### config.mk
export PLATFORM = ihp-sg13g2
export DESIGN_NAME = data_mem_if
export DESIGN_NICKNAME = d
export VERILOG_FILES = /design/src/rtl/riscv_pkg.sv /design/src/rtl/store_lane_gen.sv /design/src/rtl/data_mem_if.sv
export SDC_FILE = /design/constraint.sdc
export NUM_CORES = 1
export LEC_CHECK = 0
export ABC_CLOCK_PERIOD_IN_PS = 2700
export BUFFER_PORTS_ARGS = -buffer_cell sg13g2_buf_2
export CORE_MARGIN = 20
export CORE_UTILIZATION = 40
export CTS_BUF_LIST = sg13g2_buf_8
export DETAILED_ROUTE_END_ITERATION = 7
export PLACE_DENSITY = 0.66
export SLEW_MARGIN = 10
export SYNTH_ARGS = -nofsm -noshare
export SYNTH_HDL_FRONTEND = slang
export SYNTH_SLANG_ARGS = --single-unit
### constraint.sdc
create_clock -name clk_in -period 2.7 [get_ports clk_in]
set_input_delay 0.27 -clock clk_in [delete_from_list [all_inputs] [get_ports clk_in]]
set_output_delay 0.27 -clock clk_in [all_outputs]
set_load 0.02 [all_outputs]
### src/rtl/riscv_pkg.sv
// Shared encodings for the data-memory bus interface: transfer sizes,
// AHB transfer types and the bus FSM states.
package riscv_pkg;

  localparam logic [1:0] SZ_BYTE = 2'b00;
  localparam logic [1:0] SZ_HALF = 2'b01;
  localparam logic [1:0] SZ_WORD = 2'b10;

  localparam logic [1:0] HTRANS_IDLE   = 2'b00;
  localparam logic [1:0] HTRANS_NONSEQ = 2'b10;

  typedef enum logic [1:0] {
    IDLE = 2'b00,
    ADDR = 2'b01,
    DATA = 2'b10,
    ERR  = 2'b11
  } mem_state_t;

  // The reserved size encoding 2'b11 is handled as a word access everywhere.
  function automatic logic [1:0] norm_size(input logic [1:0] size);
    return (size == 2'b11) ? SZ_WORD : size;
  endfunction

endpackage

### src/rtl/store_lane_gen.sv
// Store byte-lane generator: replicates store data across the 32-bit bus,
// builds the byte strobe and flags accesses that are not naturally aligned.
module store_lane_gen
  import riscv_pkg::*;
(
  input  logic [1:0]  size,
  input  logic [1:0]  addr_lo,
  input  logic [31:0] rs2,
  output logic [31:0] hwdata,
  output logic [3:0]  mask,
  output logic        misaligned
);

  // Lane replication, strobe and alignment check per access size.
  always_comb begin
    // NOTE: every output gets a default before the case so no path can infer a latch.
    hwdata     = rs2;
    mask       = 4'b1111;
    misaligned = 1'b0;
    case (norm_size(size))
      SZ_BYTE: begin
        hwdata = {4{rs2[7:0]}};
        mask   = 4'b0001 << addr_lo;
      end
      SZ_HALF: begin
        hwdata     = {2{rs2[15:0]}};
        mask       = addr_lo[1] ? 4'b1100 : 4'b0011;
        misaligned = addr_lo[0];
      end
      default: begin
        misaligned = |addr_lo;
      end
    endcase
  end

endmodule

### src/rtl/data_mem_if.sv
// Data-memory bus interface: turns one load/store request into a single
// AHB-Lite transfer, returns load data / error status and stalls upstream.
module data_mem_if
  import riscv_pkg::*;
#(
  parameter int          ADDR_WIDTH = 32,
  parameter logic [3:0]  HPROT_VAL  = 4'b0001
) (
  input  logic                  clk_in,
  input  logic                  rst_in,
  input  logic                  mem_req_in,
  input  logic                  mem_wr_in,
  input  logic                  flush_in,
  input  logic [ADDR_WIDTH-1:0] iadder_in,
  input  logic [31:0]           rs2_in,
  input  logic [1:0]            mem_size_in,
  output logic [ADDR_WIDTH-1:0] haddr_out,
  output logic [1:0]            htrans_out,
  output logic                  hwrite_out,
  output logic [2:0]            hsize_out,
  output logic [3:0]            hprot_out,
  output logic [31:0]           hwdata_out,
  output logic [3:0]            wr_mask_out,
  input  logic                  hready_in,
  input  logic                  hresp_in,
  input  logic [31:0]           hrdata_in,
  output logic [31:0]           dmdata_out,
  output logic                  ahb_resp_out,
  output logic                  misaligned_out,
  output logic                  stall_out
);

  mem_state_t  state, state_nxt;
  logic        accept;
  logic [31:0] lane_data;
  logic [3:0]  lane_mask;
  logic        lane_misaligned;

  store_lane_gen u_lanes (
    .size       (mem_size_in),
    .addr_lo    (iadder_in[1:0]),
    .rs2        (rs2_in),
    .hwdata     (lane_data),
    .mask       (lane_mask),
    .misaligned (lane_misaligned)
  );

  assign hprot_out = HPROT_VAL;

  // Next-state and stall decode; stall drops in the completion cycle.
  always_comb begin
    state_nxt = state;
    accept    = 1'b0;
    stall_out = 1'b0;
    case (state)
      IDLE: begin
        accept = mem_req_in & ~flush_in & ~lane_misaligned;
        if (accept) begin
          state_nxt = ADDR;
          stall_out = 1'b1;
        end
      end
      ADDR: begin
        stall_out = 1'b1;
        if (hready_in) state_nxt = DATA;
      end
      DATA: begin
        stall_out = ~hready_in;
        if (hready_in)     state_nxt = IDLE;
        else if (hresp_in) state_nxt = ERR;
      end
      ERR: begin
        stall_out = 1'b1;
        if (hready_in) state_nxt = IDLE;
      end
      default: state_nxt = IDLE;
    endcase
  end

  // FSM state register; reset abandons any in-flight transfer.
  always_ff @(posedge clk_in or posedge rst_in) begin
    // NOTE: sequential state uses non-blocking assignments so all flops update together.
    if (rst_in) state <= IDLE;
    else        state <= state_nxt;
  end

  // Bus attribute, load-result and status registers.
  always_ff @(posedge clk_in or posedge rst_in) begin
    if (rst_in) begin
      haddr_out      <= '0;
      htrans_out     <= HTRANS_IDLE;
      hwrite_out     <= 1'b0;
      hsize_out      <= 3'b000;
      hwdata_out     <= '0;
      wr_mask_out    <= 4'b0000;
      dmdata_out     <= '0;
      ahb_resp_out   <= 1'b0;
      misaligned_out <= 1'b0;
    end else begin
      misaligned_out <= (state == IDLE) & mem_req_in & ~flush_in & lane_misaligned;
      // Attributes are captured once and held until the next accepted request.
      if (accept) begin
        haddr_out   <= iadder_in;
        hwrite_out  <= mem_wr_in;
        hsize_out   <= {1'b0, norm_size(mem_size_in)};
        wr_mask_out <= mem_wr_in ? lane_mask : 4'b0000;
        hwdata_out  <= lane_data;
        htrans_out  <= HTRANS_NONSEQ;
      end else if (state == ADDR && hready_in) begin
        htrans_out <= HTRANS_IDLE;
      end
      // A late error seen together with hready still reports as an error.
      if (state == DATA && hready_in) begin
        ahb_resp_out <= hresp_in;
        if (!hresp_in && !hwrite_out) dmdata_out <= hrdata_in;
      end
      if (state == ERR && hready_in) ahb_resp_out <= 1'b1;
    end
  end

endmodule

* Yosys cells after proc, flatten, opt, wreduce, memory -nomap -nowiden
Index checks and enable logic that the tools add are counted.
** Storage, ports and cells
- Flip-flop bits (word level) :: 109
- Bits of input ports :: 105
- Output and inout bits :: 113
- Word-level logic and storage cells :: 61
** Cells by class
- Equal/unequal tests :: 9
- Shifts and indexed selects :: 1
- Muxes and demuxes :: 19
- Bitwise gates (word level) :: 8
- Reductions and logical operators :: 14
** Operator list (number)
- $pmux 32 s2 :: 1
- $mux 2 :: 8
- $mux 4 :: 2
- $pmux 2 s4 :: 1
- $pmux 4 s2 :: 1
- $eq 2x2->1 const B :: 3
- $ne 2x2->1 const B :: 3
- $and 1x1->1 :: 5
- $eq 2x1->1 const B :: 2
- $logic_and 1x1->1 :: 4
- $logic_not 2->1 :: 2
- $mux 1 :: 4
- $reduce_and 4->1 :: 1
- $reduce_bool 2->1 :: 2
- $reduce_or 2->1 :: 2
- $shl 1x2->4 const A :: 1
- $ne 3x3->1 const B :: 1
- $not 1->1 :: 3
- $pmux 1 s3 :: 1
- $logic_not 1->1 :: 2
- $pmux 1 s2 :: 1
- $reduce_and 2->1 :: 1

* Logic depth before layout (Yosys ltp)
Gate-level depths: netlist (run 1).
- Word-level depth :: 8
- Depth in mapped cells :: 6
- Mapped depth without buffers :: 4

* Modules after synthesis
From an unflattened synthesis (run 1), not the netlist that was laid out.
** Unflattened totals
- Cells, all modules :: 312
- Area total of the unflattened synthesis :: 8446.0 µm²
** By module, submodules not included
- data_mem_if :: instances 1, cells each 257, area each 7653.1 µm², seq. area each 5290.8 µm²
- store_lane_gen :: instances 1, cells each 55, area each 792.9 µm², seq. area each 0.0 µm²

* Least setup slack after synthesis (run 1)
No wires, ideal clock.
- Path type :: input -> register
- Start point :: in mem_size_in[1]
- End point :: reg hwdata_out[10]
- Setup time :: 0.122 ns
- Arrival :: 0.872 ns
- Required time :: 2.578 ns
- Setup slack :: 1.706 ns
- Cell stages on the path :: 3
- Path buffers :: 0
- Path through :: nor2_1 mux2_1 mux2_1
** On the way
- Longest elaborated chain between the ends :: 7
- Elaborated cells between the ends (all ways) :: 9
- Those cells by class :: eq/ne (2); mux (4); bitwise (2); reduce/logical (1)
** Ends and longest elaborated chain
- from (decl) :: line data_mem_if.sv:16 : input logic [1:0] mem_size_in,
- $eq 2x2->1 :: line riscv_pkg.sv:21 : return (size == 2'b11) ? SZ_WORD : size;
- $mux 2 (*) :: line riscv_pkg.sv:21
- $eq 2x1->1 or $logic_not 2->1 (tied branches) :: line store_lane_gen.sv:20 : case (norm_size(size))
- $pmux 1 s2 :: line store_lane_gen.sv:20
- $not 1->1 :: line data_mem_if.sv:57 : accept = mem_req_in & ~flush_in & ~lane_misaligned;
- $and 1x1->1 :: line data_mem_if.sv:57
- $mux 1 :: line data_mem_if.sv:55 : case (state)
- to (signal assigned) :: line data_mem_if.sv:107 : hwdata_out <= lane_data;
- to (decl) :: line data_mem_if.sv:22 : output logic [31:0] hwdata_out,
Mark *: on every way between the ends. The rest lies on a longest branch, timed or not.
A chain may end at the register's enable or synchronous reset.

* Worst setup path after layout (run 1)
- Start point :: reg state[1]
- End point :: reg dmdata_out[25]
** On the way
- Longest elaborated chain between the ends :: 3
** Ends and longest elaborated chain
- from (decl) :: line data_mem_if.sv:33 : mem_state_t state, state_nxt;
- from (signal assigned) :: line data_mem_if.sv:84 : else state <= state_nxt;
- $eq 2x2->1 :: line data_mem_if.sv:113 : if (state == DATA && hready_in) begin
- $logic_and 1x1->1 :: line data_mem_if.sv:113
- $reduce_and 2->1 (no line)
- to (signal assigned) :: line data_mem_if.sv:115 : if (!hresp_in && !hwrite_out) dmdata_out <= hrdata_in;
- to (decl) :: line data_mem_if.sv:27 : output logic [31:0] dmdata_out,
No other way between the ends.

==> results of run 1 <==
[routing by layer]
metal / share of wire / GRT usage / vias to the layer above / wire, um
Metal1: - / - / 1696 / -
Metal2: 0.48 / 0.152 / 1424 / 8870
Metal3: 0.52 / 0.132 / 2 / 9750
Metal4: 0.00016 / 0 / 0 / 3
Metal5: 0 / 0 / - / 0
[layout make-up]
class                           count  area [um^2]  area share
Clock buffer                       17          401      0.0374
Clock inverter                      4         21.8     0.00203
Tie cell                            6         43.5     0.00406
Inverter                            7         39.9     0.00372
Multi-Input combinational cell    179         2720       0.254
Timing Repair Buffer              252         2220       0.206
Sequential cell                   108         5290       0.493
[power by group through the flow]
stage | combinational, mW | sequential [mW] | clock (mW)
floorplan | 0.474 | 3.67 | 0
global placement | 1.52 | 3.32 | 0
detailed placement | 1.52 | 3.33 | 0
CTS | 1.52 | 3.31 | 0.862
global route | 1.59 | 3.36 | 0.913
finish | 1.49 | 3.30 | 0.828
[registers in the layout, summed over array words and instances (netlist names), 2 cells and up]
signal       cells
hwdata_out      32
state            2
haddr_out       32
dmdata_out      32
wr_mask_out      4
hsize_out        2
[worst max path at each step]
stage | start | to | slack [ns] | cells after the start
global route | state[1] | dmdata_out[22] | 1.19 | 6
global placement | iadder_in[0] | hwdata_out[28] | 1.18 | 8
floorplan | rst_in | ahb_resp_out | 0.37 | 1
CTS | state[1] | dmdata_out[22] | 1.26 | 6
detailed placement | mem_size_in[1] | hwdata_out[5] | 1.12 | 8
finish | state[1] | dmdata_out[25] | 1.29 | 6
[logic make-up (layout without fill, tap and decap cells)]
group,Yosys count,after routing,synth area share
other cells,2,6,0.00169
simple gates,35,35,0.0391
flops,108,108,0.616
buf+inv,30,280,0.0651
compound gates,26,26,0.0285
mux,118,118,0.249
[per-stage QoR]
step | cells | utilization | setup WS (ns)
floorplan | 323 | - | 0.367
global placement | 552 | 0.492 | 1.18
detailed placement | 552 | 0.492 | 1.12
CTS | 573 | 0.512 | 1.26
global route | 573 | 0.512 | 1.19
finish | 573 | 0.512 | 1.29
[cells in the final DEF (no fill, tap or decap)]
| cell type | n |
|---|---|
| nor2_1 | 2 |
| a21o_1 | 1 |
| nor3_2 | 1 |
| or2_1 | 1 |
| nand3b_1 | 1 |
| o21ai_1 | 10 |
| tielo | 5 |
| a21oi_2 | 1 |
| or3_1 | 1 |
| nand2_1 | 12 |
| a21oi_1 | 14 |
| buf_8 | 17 |
| nand2b_2 | 1 |
| inv_1 | 10 |
| and2_1 | 1 |
| tiehi | 1 |
| mux2_1 | 118 |
| and4_1 | 1 |
| buf_1 | 39 |
| buf_2 | 213 |
| dfrbpq_1 | 108 |
| nor2b_2 | 1 |
| nand2b_1 | 1 |
| nor4_2 | 1 |
| nor2b_1 | 10 |
| nor4_1 | 1 |
| inv_2 | 1 |
==> flow_metrics.py, run 1 <==
metrics = {
    "run_status": {
        "status": "finished with violations",
        "failed_checks": "max-fanout violations",
    },
    "cts": {
        "path_clk_slew_ns": 0.03,
        "cts_setup_buffers": 0,
        "h-tree-depth": 4,
        "holdBufCountCts": 0,
        "cts_root_buf": "buf_8",
        "cts_max_path_buffers": 2,
        "cts_resized": 0,
        "cts_tree": "built",
        "cts_inserted_buffers": 17,
        "clock-sinks": 108,
        "insertion_delay_ns": 0.23,
    },
    "detailed_routing": {
        "final_antenna_net_count": 0,
        "vias": 3122,
        "drc": 0,
        "wire_per_inst_um": 32.5,
        "dr.first_iter.drc_count": 77,
        "viasPerCell": 5.45,
        "drt-total-wl_mm": 18.6,
        "firstDrtPassIters": 3,
    },
    "placement": {
        "place_area_um2": 10300,
        "gp_congestion": 0.568,
        "portBuffers": 211,
        "dpl.hpwl_mm": 15.6,
    },
    "run": {
        "maxCapViolCount": 0,
    },
    "pwr": {
        "peakVddDrop_mv": 4.44,
        "cellPowerDensity_nw_per_um2": 523,
        "p_leak_nw": 714,
        "comb_power_share": 0.266,
        "p_total_mw": 5.62,
        "power_frac_seq": 0.587,
        "swShare": 0.240,
        "internal-power_mw": 4.27,
        "power.switching_mw": 1.35,
        "clkPwrFrac": 0.147,
    },
    "sta": {
        "worstMarginPinSlew_ns": 0.536,
        "finalSetupViolations": 0,
        "period_share": 0.522,
        "hold_ws_ns": 0.213,
        "drv_fanout": 1,
        "rsz0062_at_grt": "no",
        "clock.fmax_mhz": 710,
        "finalClockSkew_ns": 0.00655,
        "fin_tns_setup_ns": 0,
        "hold_viol": 0,
        "finalMaxSlewViolations": 0,
        "fin_crit_ns": 1.41,
        "relSlewSlack": 0.786,
    },
    "finish": {
        "antenna_cells": 0,
        "area_growth_pct": 25.0,
        "nFillCells": 1169,
        "fin_nets": 676,
        "final_area_um2": 10700,
        "drive_gt1_frac": 0.412,
    },
    "setup_path": {
        "critPathKind": "flop to flop",
        "critical_path_buf_inv_count": 2,
        "reg2reg_setup_slack_ns": 1.29,
        "r2r_start": "state[1]",
        "cp_slowest_stage_delay_ns": 0.24,
        "r2r_end": "dmdata_out[25]",
        "cp_slowest_cell": "dfrbpq_1",
        "worstPathCellList": "nand2_1 > nor3_2 > nor2b_2 > buf_1 > buf_1 > mux2_1",
        "start_kind": "flop",
        "critPathMostFrequentCell": "buf_1",
        "critPathTopFamily": "simple AND/OR/NAND/NOR gates",
        "worstPathMaxFanout": 8,
        "crit_path_end_kind": "flop",
        "r2r.worst_path.cells": 6,
        "worstPathArrival_ns": 1.52,
        "critPathRequiredTime_ns": 2.81,
    },
    "logic_synthesis": {
        "ys_seq_area_frac": 0.616,
        "syn_area_um2": 8590,
        "ys.flop_type": "dfrbpq_1",
        "yosys_warnings": 1,
        "yosysTopAreaCell": "dfrbpq_1",
        "syn_area_per_cell_um2": 26.9,
        "synth_most_common_cell": "mux2_1",
        "synth_cells": 319,
        "yosysTopAreaCellShare": 0.616,
        "synth_cell_type_count": 28,
        "ys_ff_latch": 108,
        "synth.cells.most_frequent": "mux2_1, dfrbpq_1, a21oi_1",
        "synth_area_leaders": "dfrbpq_1, mux2_1, buf_16, a21oi_1, buf_8",
    },
    "hold_path": {
        "hold_path_end": "state[0]",
        "hold_path_depth": 2,
        "hold_path_class": "input port to flop",
        "worstHoldStart": "hready_in",
    },
    "global_route": {
        "overflow": 0,
        "antenna_found_initial": 0,
        "grt.total_usage": 0.0708,
        "grt_max_degree": 17,
        "grt_pass1_wl_mm": 26.8,
        "grt_pass1_vias": 3661,
    },
    "floorplanning": {
        "row_count": 38,
        "core_um2": 21000,
        "io_pins": 218,
        "taps": 0,
        "die-width_um": 187,
        "initial_utilization": 0.410,
        "die_area_um2": 34800,
        "die_h_um": 187,
    },
}
Note: power is estimated with default switching activity, not from simulation.
==> run 2, diff against run 1 <==
--- a/config.mk
+++ b/config.mk
@@ -5,13 +5,14 @@
 export SDC_FILE = /design/constraint.sdc
 export NUM_CORES = 1
 export LEC_CHECK = 0
-export ABC_CLOCK_PERIOD_IN_PS = 2700
+export ABC_AREA = 1
+export ABC_CLOCK_PERIOD_IN_PS = 1200
 export BUFFER_PORTS_ARGS = -buffer_cell sg13g2_buf_2
 export CORE_MARGIN = 20
 export CORE_UTILIZATION = 40
 export CTS_BUF_LIST = sg13g2_buf_8
 export DETAILED_ROUTE_END_ITERATION = 7
-export PLACE_DENSITY = 0.66
+export PLACE_DENSITY = 0.68
 export SLEW_MARGIN = 10
 export SYNTH_ARGS = -nofsm -noshare
 export SYNTH_HDL_FRONTEND = slang
==> constraint.sdc (replaced) <==
create_clock -name clk_in -period 1.2 [get_ports clk_in]
set_input_delay 0.12 -clock clk_in [delete_from_list [all_inputs] [get_ports clk_in]]
set_output_delay 0.12 -clock clk_in [all_outputs]
set_load 0.02 [all_outputs]
==> run 2 against run 1 <==
Effect of this change:
- the flow still finishes with violations (max-fanout violations)
- count of clock-buffer cells in the layout unchanged
- via count increased by 39%
- synthesized area increased by 1.5%
- clock power increased by 130%
- die area increased by 1.2%
- non-clock buffer count increased by 32
- critical path depth increased by 3
- combinational power increased to 2.6 times the previous value
- clock skew decreased by 0.0012 ns
- register-to-register slack got worse by 1.2 ns
- routed wire length increased by 14%
- largest power group unchanged
==> flow_metrics.py, run 2 <==
metrics = {
    "run_status": {
        "failed_checks": "max-fanout violations",
        "status": "finished with violations",
    },
    "sta": {
        "finalMaxSlewViolations": 0,
        "fin_tns_setup_ns": 0,
        "clock.fmax_mhz": 908,
        "finalClockSkew_ns": 0.00532,
        "drv_fanout": 1,
        "rsz0062_at_grt": "no",
        "finalSetupViolations": 0,
        "worst_slack_ns": 0.0986,
        "relSlewSlack": 0.909,
        "fin_crit_ns": 1.10,
        "hold_ws_ns": 0.0542,
        "period_share": 0.918,
        "hold_viol": 0,
        "worstMarginPinSlew_ns": 0.228,
    },
    "finish": {
        "fin_nets": 921,
        "nFillCells": 1235,
        "drive_gt1_frac": 0.320,
        "final_common_cell": "buf_2",
        "final_area_um2": 11300,
        "area_growth_pct": 30.0,
        "finish.utilization": 0.536,
        "reg_top3": "dmdata_out: 32 flops, haddr_out: 32 flops, hwdata_out: 32 flops",
        "fin_cells": 818,
        "antenna_cells": 0,
        "final_cell_mix": "buf_2, nand2_1, dfrbpq_1, inv_1, o21ai_1",
    },
    "hold_path": {
        "hold_path_depth": 3,
        "worstHoldStart": "iadder_in[26]",
        "hold_path_end": "haddr_out[26]",
        "hold_path_class": "input port to flop",
    },
    "setup_path": {
        "cp_slowest_stage_delay_ns": 0.21,
        "critical_path_buf_inv_count": 5,
        "critPathTopFamily": "buffers and inverters",
        "worstPathCellList": "inv_2 > nand2b_1 > nor2_2 > nand2_2 > buf_8 > buf_2 > buf_2 > buf_2 > o21ai_1",
        "reg2reg_setup_slack_ns": 0.1,
        "worstPathArrival_ns": 1.21,
        "r2r_end": "haddr_out[24]",
        "cp_slowest_cell": "dfrbpq_2",
        "crit_path_end_kind": "flop",
        "critPathMostFrequentCell": "buf_2",
        "critPathKind": "flop to flop",
        "critPathRequiredTime_ns": 1.31,
        "r2r.worst_path.cells": 9,
        "worst-path-stages": 9,
        "start_kind": "flop",
        "worstPathMaxFanout": 8,
        "r2r_start": "state[0]",
    },
    "cts": {
        "cts_root_buf": "buf_8",
        "cts_tree": "built",
        "cts_max_path_buffers": 2,
        "insertion_delay_ns": 0.24,
        "h-tree-depth": 4,
        "holdBufCountCts": 0,
        "path_clk_slew_ns": 0.03,
        "clock-sinks": 108,
        "cts_inserted_buffers": 17,
    },
    "detailed_routing": {
        "drc": 0,
        "wl_metal4_um": 341,
        "wl_metal2_mm": 11.0,
        "final_antenna_net_count": 0,
        "wl_metal3_mm": 9.91,
        "vias": 4331,
        "viasPerCell": 5.29,
        "drt-total-wl_mm": 21.3,
        "wire_per_inst_um": 26.0,
        "firstDrtPassIters": 4,
        "dr.first_iter.drc_count": 170,
    },
    "placement": {
        "dpl.hpwl_mm": 17.9,
        "place_area_um2": 10900,
        "gp_congestion": 0.619,
        "dp.cells": 797,
        "portBuffers": 211,
        "dpl_worst_slack_ns": -0.0218,
    },
    "pwr": {
        "internal-power_mw": 9.70,
        "clkPwrFrac": 0.140,
        "p_total_mw": 13.4,
        "peakVddDrop_mv": 14.1,
        "cellPowerDensity_nw_per_um2": 1180,
        "power_frac_seq": 0.575,
        "swShare": 0.278,
        "p_leak_nw": 674,
        "comb_power_share": 0.285,
        "power.switching_mw": 3.73,
    },
    "global_route": {
        "antenna_found_initial": 0,
        "grt.total_usage": 0.0819,
        "grt_max_degree": 17,
        "overflow": 0,
        "grt_pass1_vias": 4568,
        "grt_pass1_wl_mm": 32.2,
    },
    "floorplanning": {
        "row_count": 38,
        "initial_utilization": 0.412,
        "io_pins": 218,
        "die_h_um": 188,
        "taps": 0,
        "die_area_um2": 35200,
        "core_um2": 21200,
        "die-width_um": 188,
    },
    "logic_synthesis": {
        "syn_area_per_cell_um2": 16.1,
        "ys_seq_area_frac": 0.607,
        "yosysTopAreaCellShare": 0.607,
        "synth_most_common_cell": "nand2_1",
        "synth.cells.most_frequent": "nand2_1, dfrbpq_1, o21ai_1",
        "syn_area_um2": 8720,
        "synth_cells": 542,
        "synth_cell_type_count": 21,
        "synth_area_leaders": "dfrbpq_1, nand2_1, o21ai_1, inv_1, a21oi_1",
        "yosys_warnings": 1,
        "yosysTopAreaCell": "dfrbpq_1",
        "ys_ff_latch": 108,
        "ys.flop_type": "dfrbpq_1",
    },
    "run": {
        "maxCapViolCount": 0,
    },
}
## run 2: cell types whose count changed in the layout (fill, tap and decap cells not counted), moves of 11 or more
cell,change
inv_1,+84
buf_1,+11
nand3_1,+11
o21ai_1,+84
nor2_1,+15
mux2_1,-118
nand2_1,+130
buf_2,+13
## run 2: final cells by class
| class | count | area (um^2) | area share |
|---|---|---|---|
| clock buffers | 17 | 401 | 0.0354 |
| clock inverters | 4 | 21.8 | 0.00192 |
| inverters | 93 | 519 | 0.0458 |
| multi-input cells | 306 | 2520 | 0.222 |
| flip-flops and latches | 108 | 5290 | 0.467 |
| tie cells | 6 | 43.5 | 0.00384 |
| repair buffers | 284 | 2540 | 0.224 |
## run 2: layer usage
metal	part of all wire	vias to the layer above	global-route usage
Metal2	0.52	1948	0.198
Metal1	-	2317	-
Metal4	0.016	2	0.00101
Metal3	0.47	64	0.135
Metal5	0	-	0
## run 2: how the worst max path moves through the flow
| stage | start | to | slack (ns) |
|---|---|---|---|
| final | state[0] | haddr_out[24] | 0.1 |
| after global routing | state[0] | haddr_out[24] | 0.001 |
| after CTS | state[1] | dmdata_out[11] | 0.04 |
| after detailed placement | state[0] | haddr_out[27] | -0.02 |
| after global placement | state[1] | dmdata_out[11] | 0.10 |
| after floorplan | mem_size_in[1] | hwdata_out[10] | 0.24 |
## run 2: cell families after synthesis
group	synth area share
flops	0.607
simple gates	0.156
buf+inv	0.104
compound gates	0.131
other cells	0.00166
## run 2: power by group through the flow
stage                     registers [mW]  clock network, mW  logic (mW)
after floorplan                     8.58                  0        1.10
after global placement              7.74                  0        3.79
after detailed placement            7.77                  0        3.85
after CTS                           7.73               1.92        3.87
after global routing                7.87               2.05        4.18
final                               7.72               1.88        3.83
## run 2: worst min-delay path, stage by stage
cell     delay, ns
buf_2         0.06
inv_1         0.03
o21ai_1       0.05
## run 2: repair_timing
action,CTS,global route
setup buffers,0,0
pin swaps,0,0
setup endpoints to repair,7,62
gates resized for setup,4,10
==> run 3, diff against run 2 <==
--- a/config.mk
+++ b/config.mk
@@ -16,4 +16,5 @@
 export SLEW_MARGIN = 10
 export SYNTH_ARGS = -nofsm -noshare
 export SYNTH_HDL_FRONTEND = slang
+export SYNTH_HIERARCHICAL = 1
 export SYNTH_SLANG_ARGS = --single-unit
==> run 3 against run 2 <==
Effect of this change:
- the run still ends with max-fanout violations unresolved
- global-route usage decreased by 0.40 points
- critical path depth decreased by 3
- fmax up 2.6%
- clock power about the same
- synthesized cell count rose by 4.1%
- non-clock buffer count shrank 2
- die area grew 2.3%
- clock skew down 0.00053 ns
- first-iteration DRC count down 6.5%
- utilization shrank 0.27 points
- count of clock-buffer cells in the layout is the same
- sequential cell count is the same
==> flow_metrics.py, run 3 <==
metrics = {
    "floorplanning": {
        "die-width_um": 190,
        "taps": 0,
        "die_h_um": 190,
        "initial_utilization": 0.419,
        "io_pins": 218,
        "row_count": 38,
        "die_area_um2": 36000,
        "core_um2": 21400,
    },
    "run_status": {
        "failed_checks": "max-fanout violations",
        "status": "finished with violations",
    },
    "run": {
        "maxCapViolCount": 0,
    },
    "finish": {
        "final_cell_mix": "buf_2, nand2_1, inv_1, o21ai_1, dfrbpq_1",
        "area_growth_pct": 27.3,
        "drive_gt1_frac": 0.298,
        "reg_top3": "dmdata_out: 32 flops, haddr_out: 32 flops, hwdata_out: 32 flops",
        "fin_nets": 933,
        "antenna_cells": 0,
        "finish.utilization": 0.533,
        "final_area_um2": 11400,
        "final_common_cell": "buf_2",
    },
    "detailed_routing": {
        "drc": 0,
        "wl_metal3_mm": 9.83,
        "wl_metal2_mm": 11.1,
        "drt-total-wl_mm": 21.1,
        "firstDrtPassIters": 5,
        "vias": 4230,
        "wl_metal4_um": 162,
        "wire_per_inst_um": 25.5,
        "dr.first_iter.drc_count": 159,
        "routed.top_layer": "Metal5",
        "viasPerCell": 5.10,
        "final_antenna_net_count": 0,
    },
    "logic_synthesis": {
        "synth_area_leaders": "dfrbpq_1, o21ai_1, nand2_1, inv_1, buf_4",
        "yosysTopAreaCell": "dfrbpq_1",
        "ys.flop_type": "dfrbpq_1",
        "yosysTopAreaCellShare": 0.589,
        "synth_cell_type_count": 21,
        "ys_ff_latch": 108,
        "synth.cells.most_frequent": "nand2_1, inv_1, o21ai_1",
        "syn_area_per_cell_um2": 15.9,
        "ys_seq_area_frac": 0.589,
        "synth_cells": 564,
        "synth_most_common_cell": "nand2_1",
        "yosys_warnings": 4,
        "syn_area_um2": 8980,
    },
    "sta": {
        "finalClockSkew_ns": 0.00479,
        "drv_fanout": 1,
        "clock.fmax_mhz": 932,
        "hold_viol": 0,
        "worstMarginPinSlew_ns": 0.242,
        "rsz0062_at_grt": "no",
        "period_share": 0.894,
        "fin_crit_ns": 1.07,
        "finalSetupViolations": 0,
        "finalMaxSlewViolations": 0,
        "relSlewSlack": 0.904,
    },
    "hold_path": {
        "hold_path_class": "input port to flop",
        "hold_path_depth": 2,
    },
    "pwr": {
        "peakVddDrop_mv": 8.83,
        "p_leak_nw": 688,
        "cellPowerDensity_nw_per_um2": 1180,
    },
    "global_route": {
        "grt.total_usage": 0.0780,
        "grt_max_degree": 17,
        "grt_pass1_wl_mm": 31.4,
        "grt_pass1_vias": 4466,
        "antenna_found_initial": 0,
        "overflow": 0,
    },
    "placement": {
        "place_area_um2": 11000,
        "portBuffers": 211,
        "dpl.hpwl_mm": 17.9,
        "gp_congestion": 0.612,
    },
    "cts": {
        "h-tree-depth": 4,
        "cts_root_buf": "buf_8",
        "holdBufCountCts": 0,
        "insertion_delay_ns": 0.23,
        "cts_max_path_buffers": 2,
        "clock-sinks": 108,
        "cts_inserted_buffers": 17,
        "cts_tree": "built",
        "path_clk_slew_ns": 0.03,
    },
    "setup_path": {
        "crit_path_end_kind": "flop",
        "critPathRequiredTime_ns": 1.29,
        "worstPathMaxFanout": 8,
        "start_kind": "flop",
        "worstPathArrival_ns": 1.17,
        "critPathKind": "flop to flop",
        "r2r.worst_path.cells": 6,
    },
}
run 3: cell count changes in the layout (fill, tap and decap cells not counted), moves of 3 or more:
cell      before  now
buf_2        226  216
nand3_1       11   21
buf_4          7    4
o21ai_1       94  114
inv_1         94  122
mux2_1         0    8
nand2b_1       3    0
a21oi_1       21    6
buf_1         50   60
nor2_1        17    6
a22oi_1        9    0
nand2_1      142  130
run 3: path summary, 6_finish.rpt:
check                          startpoint             end  slack (ns)
setup / recovery                 state[1]  dmdata_out[11]        0.13
min in group asynchronous          rst_in    haddr_out[5]        0.12
max in group asynchronous          rst_in   dmdata_out[6]        0.55
setup reg to reg                 state[1]  dmdata_out[11]        0.13
hold reg to reg            dmdata_out[18]  dmdata_out[18]        0.29
hold / removal                   flush_in  misaligned_out        0.04
run 3: final cells by class:
class	instances	area (um^2)
fill	1262	10000
sequential	108	5290
multi-input combinational	293	2510
timing repair buffer	282	2500
inverter	120	660
clock buffer	17	401
tie	6	43.5
clock inverter	4	21.8
run 3: cells by family (layout without fill, tap and decap cells):
group                  count (synthesis)  after routing  share of synthesized area
AO/OA/AOI/OAI                        120            120                      0.121
buffers and inverters                161            423                      0.130
flip-flops                           108            108                      0.589
multiplexers                           8              8                     0.0162
other                                  2              6                    0.00162
AND/OR/NAND/NOR                      165            165                      0.142
run 3: repair_timing:
item	in CTS	in global routing
setup buffers	0	5
setup endpoints to repair	0	2
resized for setup	0	1
run 3: power by group:
group	switching (mW)	total [mW]	internal (mW)
clock network	0.838	1.88	1.04
logic	2.32	3.81	1.49
registers	0.579	7.76	7.19
total	3.73	13.5	9.72
run 3: layer usage:
layer | up-vias | track usage
Metal4 | 4 | 0
Metal1 | 2329 | -
Metal5 | - | 0
Metal3 | 56 | 0.131
Metal2 | 1841 | 0.187
run 3: critical path, stage by stage, from the launching register on:
cell and delay [ns]:
dfrbpq_1 0.24, inv_2 0.06, nor3_2 0.13, nand2_1 0.09, buf_1 0.15, buf_1 0.16, o21ai_1 0.11
run 3: per-stage QoR:
stage | TNS [ns] | setup slack (ns) | total power, mW | hold WS [ns] | instances
6_report | 0 | 0.127 | 13.5 | 0.0366 | 830
5_1_grt | 0 | 0.000958 | 14.1 | 0.0141 | 830
4_1_cts | 0 | 0.0852 | 13.6 | 0.0223 | 825
3_5_place_dp | -0.00422 | -0.00422 | 11.7 | 0.276 | 804
3_3_place_gp | 0 | 0.135 | 11.6 | 0.272 | 802
2_1_floorplan | 0 | 0.153 | 9.74 | 0.181 | 568
